Note: the PDK is modified. The flow below ran on ASAP7 with modified .lib files, in which the cells' delays, pin capacitances and power were randomly rescaled. The results are therefore not those of the original ASAP7. The other PDK files (.lef, .gds, wire RC) are unchanged.

<file path="src/rtl/pipe_ctrl.sv">
// Y86-64 pipeline control: stall/bubble generation for F/D/E/M/W, ret drain and halt sequencing.
// Optional PERF_CNT_EN macro builds saturating stall/bubble performance counters.
module pipe_ctrl #(
  parameter int RET_BUBBLES = 3,
  parameter int CNT_W       = 32
) (
  input  logic             clk,
  input  logic             rst_n,
  input  logic [3:0]       D_icode,
  input  logic [3:0]       d_srcA,
  input  logic [3:0]       d_srcB,
  input  logic [3:0]       E_icode,
  input  logic [3:0]       E_dstM,
  input  logic             e_Cnd,
  input  logic [2:0]       m_stat,
  input  logic [2:0]       W_stat,
  output logic             F_stall,
  output logic             D_stall,
  output logic             D_bubble,
  output logic             E_bubble,
  output logic             M_bubble,
  output logic             W_stall,
  output logic             halted,
  output logic [1:0]       ctrl_state,
  output logic [CNT_W-1:0] stall_cnt,
  output logic [CNT_W-1:0] bubble_cnt
);
  localparam logic [3:0] IRET = 4'h9, IMRMOVQ = 4'h5, IPOPQ = 4'hB, IJXX = 4'h7, RNONE = 4'hF;
  localparam logic [2:0] SAOK = 3'd1;

  typedef enum logic [1:0] {RUN = 2'd0, RET_WAIT = 2'd1, HALT = 2'd2} state_t;

  state_t     r_state;
  logic [2:0] r_ret_cnt;
  logic       w_exc, w_wbad, w_lu, w_mis, w_ret;

  assign w_wbad = (W_stat != SAOK);
  assign w_exc  = (m_stat != SAOK) | w_wbad;
  assign w_lu   = ((E_icode == IMRMOVQ) | (E_icode == IPOPQ)) & (E_dstM != RNONE) &
                  ((E_dstM == d_srcA) | (E_dstM == d_srcB));
  assign w_mis  = (E_icode == IJXX) & ~e_Cnd;
  assign w_ret  = (D_icode == IRET);

  // Outputs are forced low while reset is held so an async reset clears them immediately.
  always_comb begin
    F_stall  = 1'b0;
    D_stall  = 1'b0;
    D_bubble = 1'b0;
    E_bubble = 1'b0;
    M_bubble = 1'b0;
    W_stall  = 1'b0;
    if (rst_n) begin
      case (r_state)
        RUN: begin
          if (w_exc) begin
            M_bubble = 1'b1;
            W_stall  = w_wbad;
          end else if (w_mis) begin
            D_bubble = 1'b1;
            E_bubble = 1'b1;
          end else if (w_lu) begin
            F_stall  = 1'b1;
            D_stall  = 1'b1;
            E_bubble = 1'b1;
          end else if (w_ret) begin
            F_stall  = 1'b1;
            D_bubble = 1'b1;
          end
        end
        RET_WAIT: begin
          F_stall  = 1'b1;
          D_bubble = 1'b1;
          if (w_exc) begin
            M_bubble = 1'b1;
            W_stall  = w_wbad;
          end
        end
        HALT: begin
          F_stall  = 1'b1;
          D_stall  = 1'b1;
          E_bubble = 1'b1;
          M_bubble = 1'b1;
          W_stall  = 1'b1;
        end
        default: ;
      endcase
    end
  end

  always_ff @(posedge clk or negedge rst_n) begin
    if (!rst_n) begin
      r_state   <= RUN;
      r_ret_cnt <= 3'd0;
    end else begin
      case (r_state)
        RUN: begin
          if (w_wbad) begin
            r_state <= HALT;
          end else if (!w_exc && !w_mis && !w_lu && w_ret && RET_BUBBLES > 1) begin
            r_state   <= RET_WAIT;
            r_ret_cnt <= 3'(RET_BUBBLES - 1);
          end
        end
        RET_WAIT: begin
          if (w_wbad) begin
            r_state <= HALT;
          end else if (r_ret_cnt == 3'd1) begin
            r_state   <= RUN;
            r_ret_cnt <= 3'd0;
          end else begin
            r_ret_cnt <= r_ret_cnt - 3'd1;
          end
        end
        HALT:    r_state <= HALT;
        default: r_state <= RUN;
      endcase
    end
  end

  assign halted     = (r_state == HALT);
  assign ctrl_state = r_state;

`ifdef PERF_CNT_EN
  logic [CNT_W-1:0] r_stall_cnt, r_bubble_cnt;

  always_ff @(posedge clk or negedge rst_n) begin
    if (!rst_n) begin
      r_stall_cnt  <= '0;
      r_bubble_cnt <= '0;
    end else if (r_state != HALT) begin
      if (F_stall && r_stall_cnt != '1)
        r_stall_cnt <= r_stall_cnt + 1'b1;
      if ((D_bubble || E_bubble) && r_bubble_cnt != '1)
        r_bubble_cnt <= r_bubble_cnt + 1'b1;
    end
  end

  assign stall_cnt  = r_stall_cnt;
  assign bubble_cnt = r_bubble_cnt;
`else
  assign stall_cnt  = '0;
  assign bubble_cnt = '0;
`endif

endmodule
</file>
<file path="config.mk">
export PLATFORM = asap7
export DESIGN_NAME = pipe_ctrl
export DESIGN_NICKNAME = d
export VERILOG_FILES = /design/src/rtl/pipe_ctrl.sv
export SDC_FILE = /design/constraint.sdc
export NUM_CORES = 1
export LEC_CHECK = 0
export ABC_AREA = 0
export ABC_CLOCK_PERIOD_IN_PS = 820
export BUFFER_PORTS_ARGS = -buffer_cell BUFx2_ASAP7_75t_R
export CAP_MARGIN = 40
export CORE_ASPECT_RATIO = 0.9
export CORE_UTILIZATION = 42
export CORNER = WC
export DETAILED_ROUTE_END_ITERATION = 7
export GPL_TIMING_DRIVEN = 0
export HOLD_SLACK_MARGIN = 2.0
export PLACE_DENSITY = 0.85
export SLEW_MARGIN = 20
export SYNTH_ARGS = -nofsm -noshare
export SYNTH_HDL_FRONTEND = slang
export SYNTH_SLANG_ARGS = --single-unit
export TNS_END_PERCENT = 50
export WC_NLDM_LIB_FILES = /design/modified/asap7sc7p5t_AO_RVT_SS_nldm_211120.lib /design/modified/asap7sc7p5t_INVBUF_RVT_SS_nldm_220122.lib /design/modified/asap7sc7p5t_OA_RVT_SS_nldm_211120.lib /design/modified/asap7sc7p5t_SIMPLE_RVT_SS_nldm_211120.lib /design/modified/asap7sc7p5t_SEQ_RVT_SS_nldm_220123.lib
</file>
<file path="constraint.sdc">
# times in ps, capacitances in fF
create_clock -name clk -period 820 [get_ports clk]
set_input_delay 123 -clock clk [delete_from_list [all_inputs] [get_ports clk]]
set_output_delay 123 -clock clk [all_outputs]
set_load 0.5 [all_outputs]
</file>
<file path="asap7_excerpts/config.mk">
# Excerpt of asap7/config.mk
# The design's config.mk overrides what is set with ?=.
export DONT_USE_CELLS          = *x1p*_ASAP7* *xp*_ASAP7*
export DONT_USE_CELLS          += SDF* ICG*
export MIN_ROUTING_LAYER       ?= M2
export MIN_CLK_ROUTING_LAYER   ?= M4
export MAX_ROUTING_LAYER       ?= M7
</file>
<file path="asap7_excerpts/tech.lef">
# Excerpt of asap7/lef/asap7_tech_1x_201209.lef
LAYER M1
  TYPE ROUTING ;
  DIRECTION VERTICAL ;
  PITCH 0.036 ;
  WIDTH 0.018 ;
END M1
LAYER M2
  TYPE ROUTING ;
  DIRECTION HORIZONTAL ;
  WIDTH 0.018 ;
  PITCH 0.045 0.036 ;
END M2
LAYER M3
  TYPE ROUTING ;
  DIRECTION VERTICAL ;
  PITCH 0.036 ;
  WIDTH 0.018 ;
END M3
LAYER M4
  TYPE ROUTING ;
  DIRECTION HORIZONTAL ;
  PITCH 0.048 ;
  WIDTH 0.024 ;
END M4
LAYER M5
  TYPE ROUTING ;
  DIRECTION VERTICAL ;
  PITCH 0.048 ;
  WIDTH 0.024 ;
END M5
LAYER M6
  TYPE ROUTING ;
  DIRECTION HORIZONTAL ;
  PITCH 0.064 ;
  WIDTH 0.032 ;
END M6
LAYER M7
  TYPE ROUTING ;
  DIRECTION VERTICAL ;
  PITCH 0.064 ;
  WIDTH 0.032 ;
  TYPE ROUTING ;
  DIRECTION VERTICAL ;
END M7
# Excerpt of asap7/lef/asap7sc7p5t_28_R_1x_220121a.lef
SITE asap7sc7p5t
  CLASS CORE ;
  SIZE 0.054 BY 0.270 ;
END asap7sc7p5t
</file>
<file path="asap7_excerpts/setRC.tcl">
# Excerpt of asap7/setRC.tcl
# kohm/um and fF/um, for estimates until the routed wires are extracted.
set_layer_rc -layer M2 -resistance 4.62311E-02 -capacitance 1.84542E-01
set_layer_rc -layer M3 -resistance 3.63251E-02 -capacitance 1.53955E-01
set_layer_rc -layer M4 -resistance 2.03083E-02 -capacitance 1.89434E-01
set_layer_rc -layer M5 -resistance 1.93005E-02 -capacitance 1.71593E-01
set_layer_rc -layer M6 -resistance 1.18619E-02 -capacitance 1.76146E-01
set_layer_rc -layer M7 -resistance 1.25311E-02 -capacitance 1.47030E-01
set_wire_rc -signal -resistance 3.23151E-02 -capacitance 1.73323E-01
set_wire_rc -clock -resistance 5.13971E-02 -capacitance 1.44549E-01
</file>
<file path="asap7_excerpts/modified/cells.lib">
/* modified .lib: these are not the original PDK's values */
/* An excerpt, not the whole library; the values are the modified ones that the flow read. It holds,
   for a selection of cell families, the type with the most instances after synthesis (run 1). Some
   cells of the worst setup path after synthesis (run 1) are included. Some of that path's arcs have
   their delay table, with only the index points near the path's slews and loads. Of an arc's
   conditions, only those that set its delay on the path are kept. The other tables are samples, cut
   to their first index points. All files have the units and conditions of the first. Other cells,
   attributes and tables are omitted. */
/* /design/modified/asap7sc7p5t_AO_RVT_SS_nldm_211120.lib (modified) */
library (asap7sc7p5t_AO_RVT_SS_nldm_211120) {
  delay_model : table_lookup;
  capacitive_load_unit (1,ff);
  leakage_power_unit : "1pW";
  time_unit : "1ps";
  voltage_unit : "1V";
  nom_voltage : 0.63;
  lu_table_template (delay_template_7x7_x1) {
    variable_1 : input_net_transition;
    variable_2 : total_output_net_capacitance;
  }
  cell (AO21x1_ASAP7_75t_R) {
    area : 0.08748;
    leakage_power () {
      value : 2042.33;
    }
    pin (Y) {
      direction : output;
      function : "(A1 * A2) + (B)";
    }
    pin (A1) {
      direction : input;
      capacitance : 0.560812;
    }
    pin (A2) {
      direction : input;
      capacitance : 0.575795;
    }
    pin (B) {
      direction : input;
      capacitance : 0.576764;
    }
  }
  cell (AO221x1_ASAP7_75t_R) {
    area : 0.1458;
    pin (Y) {
      direction : output;
      function : "(A1 * A2) + (B1 * B2) + (C)";
      timing () {
        related_pin : "A2";
        timing_sense : positive_unate;
        timing_type : combinational;
        when : "(A1 * B1 * !B2 * !C)";
        cell_fall (delay_template_7x7_x1) {
          index_1 ("10, 20");
          index_2 ("1.44, 2.88");
          values ( \
            "50.894, 59.8794", \
            "53.1128, 62.0841" \
          );
        }
      }
    }
    pin (A1) {
      direction : input;
      capacitance : 0.476499;
    }
    pin (A2) {
      direction : input;
      capacitance : 0.441088;
    }
    pin (B1) {
      direction : input;
      capacitance : 0.527185;
    }
    pin (B2) {
      direction : input;
      capacitance : 0.491656;
    }
    pin (C) {
      direction : input;
      capacitance : 0.488206;
    }
  }
}
/* /design/modified/asap7sc7p5t_INVBUF_RVT_SS_nldm_220122.lib (modified) */
library (asap7sc7p5t_INVBUF_RVT_SS_nldm_211120) {
  lu_table_template (delay_template_7x7_x1) {
    variable_1 : input_net_transition;
    variable_2 : total_output_net_capacitance;
  }
  power_lut_template (power_template_7x7_x1) {
    variable_1 : input_transition_time;
    variable_2 : total_output_net_capacitance;
  }
  cell (BUFx2_ASAP7_75t_R) {
    area : 0.0729;
    leakage_power () {
      value : 2395.09;
    }
    pin (Y) {
      direction : output;
      function : "A";
      timing () {
        related_pin : "A";
        timing_sense : positive_unate;
        timing_type : combinational;
        cell_rise (delay_template_7x7_x1) {
          index_1 ("5, 10, 20");
          index_2 ("1.44, 2.88");
          values ( \
            "26.6037, 32.3782", \
            "28.6716, 34.4719", \
            "32.5877, 38.3357" \
          );
        }
      }
      internal_power () {
        related_pin : "A";
        rise_power (power_template_7x7_x1) {
          index_1 ("5, 10, 20");
          index_2 ("1.44, 2.88, 5.76");
          values ( \
            "0.134195, 0.140308, 0.145091", \
            "0.13234, 0.138248, 0.143082", \
            "0.128258, 0.133264, 0.138368" \
          );
        }
      }
    }
    pin (A) {
      direction : input;
      capacitance : 0.643255;
    }
  }
  cell (INVx1_ASAP7_75t_R) {
    area : 0.04374;
    leakage_power () {
      value : 615.227;
    }
    pin (Y) {
      direction : output;
      function : "!A";
      timing () {
        related_pin : "A";
        timing_sense : negative_unate;
        timing_type : combinational;
        cell_rise (delay_template_7x7_x1) {
          index_1 ("5, 10");
          index_2 ("0.72, 1.44");
          values ( \
            "10.6316, 15.6469", \
            "12.5249, 17.5749" \
          );
        }
      }
    }
    pin (A) {
      direction : input;
      capacitance : 0.746608;
    }
  }
}
/* /design/modified/asap7sc7p5t_OA_RVT_SS_nldm_211120.lib (modified) */
library (asap7sc7p5t_OA_RVT_SS_nldm_211120) {
  lu_table_template (delay_template_7x7_x1) {
    variable_1 : input_net_transition;
    variable_2 : total_output_net_capacitance;
  }
  cell (OA21x2_ASAP7_75t_R) {
    area : 0.10206;
    leakage_power () {
      value : 1572.28;
    }
    pin (Y) {
      direction : output;
      function : "(A1 * B) + (A2 * B)";
      timing () {
        related_pin : "A1";
        timing_sense : positive_unate;
        timing_type : combinational;
        cell_fall (delay_template_7x7_x1) {
          index_1 ("10, 20");
          index_2 ("1.44, 2.88");
          values ( \
            "37.9686, 43.3131", \
            "40.2866, 45.6471" \
          );
        }
      }
    }
    pin (A1) {
      direction : input;
      capacitance : 0.502745;
    }
    pin (A2) {
      direction : input;
      capacitance : 0.532066;
    }
    pin (B) {
      direction : input;
      capacitance : 0.520976;
    }
  }
}
/* /design/modified/asap7sc7p5t_SIMPLE_RVT_SS_nldm_211120.lib (modified) */
library (asap7sc7p5t_SIMPLE_RVT_SS_nldm_211120) {
  lu_table_template (delay_template_7x7_x1) {
    variable_1 : input_net_transition;
    variable_2 : total_output_net_capacitance;
  }
  power_lut_template (power_template_7x7_x1) {
    variable_1 : input_transition_time;
    variable_2 : total_output_net_capacitance;
  }
  cell (AND2x2_ASAP7_75t_R) {
    area : 0.08748;
    leakage_power () {
      value : 1784.18;
    }
    pin (Y) {
      direction : output;
      function : "(A * B)";
    }
    pin (A) {
      direction : input;
      capacitance : 0.59517;
    }
    pin (B) {
      direction : input;
      capacitance : 0.652216;
    }
  }
  cell (AND3x1_ASAP7_75t_R) {
    area : 0.08748;
    pin (Y) {
      direction : output;
      function : "(A * B * C)";
      timing () {
        related_pin : "B";
        timing_sense : positive_unate;
        timing_type : combinational;
        cell_fall (delay_template_7x7_x1) {
          index_1 ("10, 20, 40");
          index_2 ("0.72, 1.44");
          values ( \
            "26.4915, 31.1026", \
            "30.6981, 35.3188", \
            "37.8589, 42.605" \
          );
        }
      }
    }
    pin (A) {
      direction : input;
      capacitance : 0.729728;
    }
    pin (B) {
      direction : input;
      capacitance : 0.679807;
    }
    pin (C) {
      direction : input;
      capacitance : 0.678756;
    }
  }
  cell (NAND2x1_ASAP7_75t_R) {
    area : 0.08748;
    leakage_power () {
      value : 856.716;
    }
    pin (Y) {
      direction : output;
      function : "(!A) + (!B)";
      timing () {
        related_pin : "A";
        timing_sense : negative_unate;
        timing_type : combinational;
        cell_rise (delay_template_7x7_x1) {
          index_1 ("5, 10, 20");
          index_2 ("0.72, 1.44, 2.88");
          values ( \
            "16.6058, 21.8713, 32.1804", \
            "18.4298, 23.7405, 34.0924", \
            "22.3544, 27.6329, 37.9851" \
          );
        }
      }
    }
    pin (A) {
      direction : input;
      capacitance : 0.952646;
    }
    pin (B) {
      direction : input;
      capacitance : 0.952177;
    }
  }
  cell (OR3x1_ASAP7_75t_R) {
    area : 0.08748;
    leakage_power () {
      value : 1045.51;
    }
    pin (Y) {
      direction : output;
      function : "(A) + (B) + (C)";
    }
    pin (A) {
      direction : input;
      capacitance : 0.532704;
    }
    pin (B) {
      direction : input;
      capacitance : 0.495576;
    }
    pin (C) {
      direction : input;
      capacitance : 0.496081;
    }
  }
  cell (OR4x1_ASAP7_75t_R) {
    area : 0.10206;
    pin (Y) {
      direction : output;
      function : "(A) + (B) + (C) + (D)";
      timing () {
        related_pin : "D";
        timing_sense : positive_unate;
        timing_type : combinational;
        cell_fall (delay_template_7x7_x1) {
          index_1 ("10, 20");
          index_2 ("0.72, 1.44");
          values ( \
            "38.7998, 43.0273", \
            "40.0023, 44.2353" \
          );
        }
      }
    }
    pin (A) {
      direction : input;
      capacitance : 0.537368;
    }
    pin (B) {
      direction : input;
      capacitance : 0.494584;
    }
    pin (C) {
      direction : input;
      capacitance : 0.490677;
    }
    pin (D) {
      direction : input;
      capacitance : 0.509198;
    }
  }
  cell (TIEHIx1_ASAP7_75t_R) {
    area : 0.04374;
    leakage_power () {
      value : 1.12852;
    }
    pin (H) {
      direction : output;
      function : "1";
    }
  }
  cell (XOR2x2_ASAP7_75t_R) {
    area : 0.16038;
    leakage_power () {
      value : 2633.22;
    }
    pin (Y) {
      direction : output;
      function : "(A * !B) + (!A * B)";
      timing () {
        related_pin : "B";
        timing_sense : positive_unate;
        timing_type : combinational;
        when : "!A";
        cell_fall (delay_template_7x7_x1) {
          index_1 ("5, 10");
          index_2 ("1.44, 2.88");
          values ( \
            "49.2838, 56.1206", \
            "50.9342, 57.7811" \
          );
        }
      }
      internal_power () {
        related_pin : "B";
        when : "!A";
        rise_power (power_template_7x7_x1) {
          index_1 ("5, 10");
          index_2 ("1.44, 2.88");
          values ( \
            "0.115837, 0.119381", \
            "0.115126, 0.118527" \
          );
        }
      }
    }
    pin (A) {
      direction : input;
      capacitance : 0.889618;
    }
    pin (B) {
      direction : input;
      capacitance : 0.946214;
    }
  }
}
/* /design/modified/asap7sc7p5t_SEQ_RVT_SS_nldm_220123.lib (modified) */
library (asap7sc7p5t_SEQ_RVT_SS_nldm_220123) {
  lu_table_template (delay_template_7x7) {
    variable_1 : input_net_transition;
    variable_2 : total_output_net_capacitance;
  }
  power_lut_template (passive_power_template_7x1) {
    variable_1 : input_transition_time;
  }
  cell (DFFASRHQNx1_ASAP7_75t_R) {
    area : 0.37908;
    leakage_power () {
      value : 2682.94;
    }
    pin (QN) {
      direction : output;
      function : "IQN";
      timing () {
        related_pin : "CLK";
        timing_sense : non_unate;
        timing_type : rising_edge;
        cell_rise (delay_template_7x7) {
          index_1 ("5, 10, 20");
          index_2 ("0.72, 1.44, 2.88");
          values ( \
            "64.0994, 71.0106, 82.4707", \
            "65.6651, 72.5888, 84.0456", \
            "68.8257, 75.756, 87.2143" \
          );
        }
      }
    }
    pin (CLK) {
      direction : input;
      capacitance : 0.494739;
      internal_power () {
        when : "(!D * !RESETN * !SETN * !QN)";
        rise_power (passive_power_template_7x1) {
          index_1 ("5, 10");
          values ( \
            "0.208023, 0.206482" \
          );
        }
      }
    }
    pin (D) {
      direction : input;
      capacitance : 0.601705;
    }
    pin (RESETN) {
      direction : input;
      capacitance : 0.802588;
    }
    pin (SETN) {
      direction : input;
      capacitance : 1.17011;
    }
    ff (IQN,IQNN) {
      clear : "!SETN";
      clocked_on : "CLK";
      next_state : "!D";
      preset : "!RESETN";
    }
  }
}
</file>
# results with the modified .lib
# Use of the excerpt's cells after synthesis (run 1)
[synth_cell_usage] cell="BUFx2" count=64 area_um2=4.666
[synth_cell_usage] cell="INVx1" count=14 area_um2=0.612
[synth_cell_usage] cell="OA21x2" count=8 area_um2=0.816
[synth_cell_usage] cell="XOR2x2" count=7 area_um2=1.123
[synth_cell_usage] cell="AND2x2" count=7 area_um2=0.612
[synth_cell_usage] cell="AND3x1" count=7 area_um2=0.612
[synth_cell_usage] cell="DFFASRHQNx1" count=5 area_um2=1.895
[synth_cell_usage] cell="AO21x1" count=5 area_um2=0.437
[synth_cell_usage] cell="NAND2x1" count=5 area_um2=0.437
[synth_cell_usage] cell="OR3x1" count=3 area_um2=0.262
[synth_cell_usage] cell="OR4x1" count=2 area_um2=0.204
[synth_cell_usage] cell="AO221x1" count=1 area_um2=0.146
[synth_cell_usage] cell="TIEHIx1" count=1 area_um2=0.044
[synth_cell_usage] cell="other types (13)" count=18 area_um2=2.216
[synth_cell_usage] cell="all cells" count=147 area_um2=14.084

# Worst setup path after synthesis (run 1), arc by arc
# Ideal clock, no wire load.
[synth_path_start] path_type="in2out" port_arrival_ps=123.0
[synth_arcs] cell="XOR2x2" arc="B -> Y" edge_in_out="fall -> fall" input_transition_ps=0.0 load_fF=0.51 cell_delay_ps=43.2 out_arrival_ps=166.2
[synth_arcs] cell="OR4x1" arc="D -> Y" edge_in_out="fall -> fall" input_transition_ps=17.5 load_fF=1.29 cell_delay_ps=43.0 out_arrival_ps=209.2
[synth_arcs] cell="AO221x1" arc="A2 -> Y" edge_in_out="fall -> fall" input_transition_ps=19.0 load_fF=2.32 cell_delay_ps=58.4 out_arrival_ps=267.6
[synth_arcs] cell="AND3x1" arc="B -> Y" edge_in_out="fall -> fall" input_transition_ps=34.4 load_fF=0.50 cell_delay_ps=34.4 out_arrival_ps=302.0
[synth_arcs] cell="OA21x2" arc="A1 -> Y" edge_in_out="fall -> fall" input_transition_ps=12.7 load_fF=0.50 cell_delay_ps=35.1 out_arrival_ps=337.1
[synth_path_end] arrival_time_ps=337.1 required_ps=697.0 slack_ps=359.9

# results with the modified .lib
==> results.cfg, run 1 <==
[sta]
clock.fmax_mhz = 1812
setup_ws_ps = 268.1
fin_crit_ps = 551.9
grt_setup_unrepaired = no
hold_viol_final = 0
skew_ps = 3.213
finalSetupTns_ps = 0
worst-slew-pin-transition_ps = 101.1
setup_viol = 0
slew_viol_final = 0
maxSlewHeadroom_pct = 68.42
fin_crit_sh_pct = 67.30

[layout]
layout_common_cells = BUFx2 (105), TIELOx1 (64), INVx1 (14), OA21x2 (8)
final_common_cell = BUFx2
insertedDiodeCount = 0
nets = 285
stdcell_area_um2 = 21.17
area_growth_pct = 50.31
drive_gt1_share_pct = 53.73

[cts]
ctsRootBufferMaster = BUFx2
clkLatencyLatePin_ps = 60
cts_sinks = 5
cts_buffers = 3
cts_tree = done
cts_buffer_depth = 2
post-cts-setup-buffers = 0
h-tree-depth = 1
cts_resized = 0
clk_pin_slew_ps = 21
ctsHoldBuffers = 0

[worst_setup_path]
cp-startpoint = ctrl_state[1]
cpPeakStageDelay_ps = 112
cp_data_arrival_time_ps = 429
path_buf_inv = 1
cp_top_family = simple AND/OR/NAND/NOR gates
worstReg2RegStart = ctrl_state[1]
crit_chain = AND4x2, AND2x2, AND3x1, OA21x2, BUFx2
end_kind = primary output
crit_slowest_cell = DFFASRHQNx1
cp_max_fo = 8
required_ps = 697
setup.worst_path.start_class = flop
path_class = reg2out

[grt]
grt_max_degree = 10
grt.busiest_layer = M2
track_usage_pct = 6.455
m3_usage_pct = 11.34
grt_pass1_vias = 1242
m4_usage_pct = 5.220
gr-total-overflow = 0
grt_use_m2_pct = 11.91
grt_pass1_wl_um = 518

[die]
rows = 20
dieArea_um2 = 60.73
die_h_um = 7.494
initial_utilization_pct = 43.12
ioPinCount = 102
die_w_um = 8.104
core-area_um2 = 32.66

[logic_synthesis]
synthAdderAreaFrac_pct = 0
avgSynthCellArea_um2 = 0.09581
ys_warn_count = 1
synth-compound-area-share_pct = 13.87
synth-simple-area-share_pct = 21.64
synth_cell_types = 26
syn_area_um2 = 14.08
synth_cells = 147
synth_comb_area_leader = buffers and inverters
yosys_register_bits = 5
synth-xor-area-share_pct = 11.49
ys_seq_area_share_pct = 13.46

[hold_path]
hold_class = in2async

[outcome]
outcome = completed

[pwr]
p_leak_nw = 332.7
peakVddDrop_v = 0.0003798
p_per_area_mw_per_mm2 = 1020
p_total_mw = 0.02159

[route]
wl_m2_um = 105
routed_via_density = 4.393
routedWlPerCell_um = 1.081
first_iter_violations = 25
wl_m4_um = 57
drtPass1Iterations = 2
ant_nets = 0
drc = 0
vias = 1296
wl_m3_um = 123
totalWireLength_um = 319

[placed_design]
dpl_cell_area_um2 = 20.88
gp_congestion = 0.5140
dp_slack_ps = 280.4
numPortBuffers = 37
post-dp-hpwl_um = 302.5

[flow_run]
cap_violations = 0
-- final cells by class --
type	count	area, um^2
Tie cell	69	3.018
Sequential cell	5	1.895
Fill cell	222	11.49
Inverter	15	0.6707
Multi-Input combinational cell	60	6.619
Clock buffer	4	0.2916
Tap cell	40	1.166
Timing Repair Buffer	37	2.697
Buffer	65	4.811
-- logic make-up (layout without fill, tap and decap cells) --
logic type / count (synthesis) / count (layout)
buffers and inverters: 80 / 121
and+or+nand+nor: 32 / 32
AOI/OAI and AO/OA: 18 / 18
xor gates and xnor gates: 10 / 10
DFF: 5 / 5
other: 2 / 69
-- where the power goes --
group	total (mW)	internal (mW)	switching [mW]
Combinational	0.0109	0.00602	0.00452
Clock	0.00629	0.00372	0.00257
Sequential	0.00444	0.00442	0.00000479
-- cells in the mapped netlist, drive strengths merged --
master,count,area (um^2)
BUF,65,4.811
INV,15,0.6707
OA21,8,0.8165
XOR2,8,1.298
AND2,7,0.6124
AND3,7,0.6124
AO21,5,0.4374
DFFASRHQN,5,1.895
NAND2,5,0.4374
AND4,4,0.4520
OR3,3,0.2624
AND5,2,0.2333
OA211,2,0.2333
OR4,2,0.2041
XNOR2,2,0.3208
AO221,1,0.1458
AOI21,1,0.1166
AOI221,1,0.2041
OR2,1,0.1166
OR5,1,0.1166
TIEHI,1,0.04374
TIELO,1,0.04374
-- registers in the layout, indices dropped and copies added, names as in the netlist --
register    flops
r_ret_cnt       3
ctrl_state      2
-- worst paths after layout --
kind                            slack (ps)  cells past startpoint       endpoint
max in group asynchronous              731                      1  ctrl_state[0]
worst min register to register         122                      2   r_ret_cnt[0]
worst max-delay path                   268                      5       D_bubble
worst min-delay path                    70                      1  ctrl_state[1]
worst max register to register         435                      4   r_ret_cnt[1]
min in group clk                       122                      2   r_ret_cnt[0]
-- routing by layer --
layer | up-vias | share of wire (%)
M7 | - | 0
M6 | 0 | 0
M5 | 0 | 10
M4 | 52 | 18
M3 | 130 | 39
M2 | 555 | 33
M1 | 559 | -
-- per-stage QoR --
stage	hold slack, ps	cells	util, %
finish	70.08	295	64.82
global route	67.85	295	64.82
CTS	69.61	295	64.82
detailed placement	122.7	291	63.93
global placement	122.0	291	63.93
floorplan	98.99	214	-
No activity file was read; power rests on OpenSTA's default activity.
==> inputs of run 2 (changes only) <==
Settings changed: ABC_CLOCK_PERIOD_IN_PS 820 to 530, CORE_UTILIZATION 42 to 39, PLACE_DENSITY 0.85 to 0.79.
Clock period 820 ps to 530 ps, I/O delays scaled along.
# results with the modified .lib
==> results.cfg, run 2 (same netlist as run 1, synthesis figures left out) <==
[layout]
drive_gt1_share_pct = 53.73
largest_reg_flops = 3
final_common_cell = BUFx2
layout_common_cells = BUFx2 (105), TIELOx1 (64), INVx1 (14), OA21x2 (8)
nets = 285
insertedDiodeCount = 0
top_register = r_ret_cnt
area_growth_pct = 50.31

[route]
totalWireLength_um = 318
drtPass1Iterations = 2
first_iter_violations = 17
wl_m4_um = 67
routedWlPerCell_um = 1.078
wl_m3_um = 114
routed_via_density = 4.336
drc = 0
vias = 1279
ant_nets = 0
wl_m2_um = 95

[worst_setup_path]
rrSetupSlack_ps = 144
setup.worst_path.start_class = flop
reg2reg_depth = 4
cp_top_family = simple AND/OR/NAND/NOR gates
worstReg2RegStart = ctrl_state[1]
cp_max_fo = 8
path_buf_inv = 1
end_kind = primary output
cpPeakStageDelay_ps = 113
path_class = reg2out
required_ps = 451
crit_slowest_cell = DFFASRHQNx1
cp_data_arrival_time_ps = 429
rr_endpoint = r_ret_cnt[1]
crit_chain = AND4x2, AND2x2, AND3x1, OA21x2, BUFx2

[cts]
clkLatencyLatePin_ps = 60
post-cts-setup-buffers = 0
cts_sinks = 5
ctsRootBufferMaster = BUFx2
cts_buffer_depth = 2
h-tree-depth = 1
cts_resized = 0
clk_pin_slew_ps = 24
cts_tree = done
cts_buffers = 3
ctsHoldBuffers = 0

[grt]
grt.busiest_layer = M2
gr-total-overflow = 0
grt_pass1_wl_um = 513
grt_max_degree = 10
m3_usage_pct = 9.574
track_usage_pct = 6.179
m4_usage_pct = 5.548
grt_pass1_vias = 1249
grt_use_m2_pct = 11.44

[sta]
skew_ps = 3.832
fin_crit_ps = 509.0
finalSetupTns_ps = 0
hold_viol_final = 0
maxSlewHeadroom_pct = 68.67
fin_crit_sh_pct = 96.03
whs_ps = 25.89
clock.fmax_mhz = 1965
setup_viol = 0
grt_setup_unrepaired = no
worst-slew-pin-transition_ps = 100.3
slew_viol_final = 0

[pwr]
power_frac_seq_pct = 20.5
p_sw_mw = 0.01116
clock_power_share_pct = 29.8
p_int_mw = 0.02191
p_leak_nw = 332.7
p_sw_share_pct = 33.40
peakVddDrop_v = 0.0005222
p_per_area_mw_per_mm2 = 1578
combPwrFrac_pct = 49.7

[placed_design]
numPortBuffers = 37
gp_congestion = 0.5078
post-dp-hpwl_um = 297.3

[die]
rows = 20
ioPinCount = 102
die_h_um = 7.701
dieArea_um2 = 64.18
die_w_um = 8.334
initial_utilization_pct = 41.64
core-area_um2 = 33.83

[outcome]
outcome = completed

[flow_run]
cap_violations = 0

[hold_path]
hold_class = in2async
-- run 2: cell counts in the layout (fill, tap and decap cells not counted) --
Identical to the previous run, type by type.
-- run 2: layer usage --
metal / part of all wire [%] / up-vias
M1: - / 559
M2: 30 / 539
M3: 36 / 126
M4: 21 / 55
M5: 13 / 0
M6: 0 / 0
M7: 0 / -
-- run 2: how the worst max path moves through the flow --
stage | startpoint | end | slack [ps] | depth (start not counted)
after global routing | ctrl_state[1] | D_bubble | 6 | 5
after global placement | E_dstM[2] | D_bubble | 78 | 7
after detailed placement | E_dstM[3] | D_bubble | 77 | 7
final | ctrl_state[1] | D_bubble | 21 | 5
after floorplan | ctrl_state[1] | D_bubble | 139 | 4
after CTS | ctrl_state[1] | D_bubble | 20 | 5
-- run 2: per-stage QoR --
step           utilization (%)  power, mW  instances  worst slack [ps]  area (um^2)
3_3_place_gp             61.72    0.02305        291             77.87        20.88
4_1_cts                  62.59    0.03298        295             20.41        21.17
6_report                 62.59    0.03340        295             21.02        21.17
5_1_grt                  62.59    0.03505        295             5.921        21.17
2_1_floorplan                -    0.01856        214             138.7        17.01
3_5_place_dp             61.72    0.02313        291             77.30        20.88
-- run 2: power groups by stage --
| stage | registers, mW | logic, mW | clock network [mW] |
|---|---|---|---|
| after floorplan | 0.00701 | 0.0115 | 0 |
| after global routing | 0.00685 | 0.0178 | 0.0104 |
| after detailed placement | 0.00701 | 0.0161 | 0 |
| after global placement | 0.00701 | 0.0160 | 0 |
| after CTS | 0.00685 | 0.0161 | 0.0100 |
| final | 0.00685 | 0.0166 | 0.00995 |
-- run 2: layout make-up --
type                       count  area, um^2
inverter                      15      0.6707
tie                           69       3.018
sequential                     5       1.895
multi-input combinational     60       6.619
timing repair buffer          37       2.697
fill                         204       12.66
clock buffer                   4      0.2916
buffer                        65       4.811
tap                           40       1.166
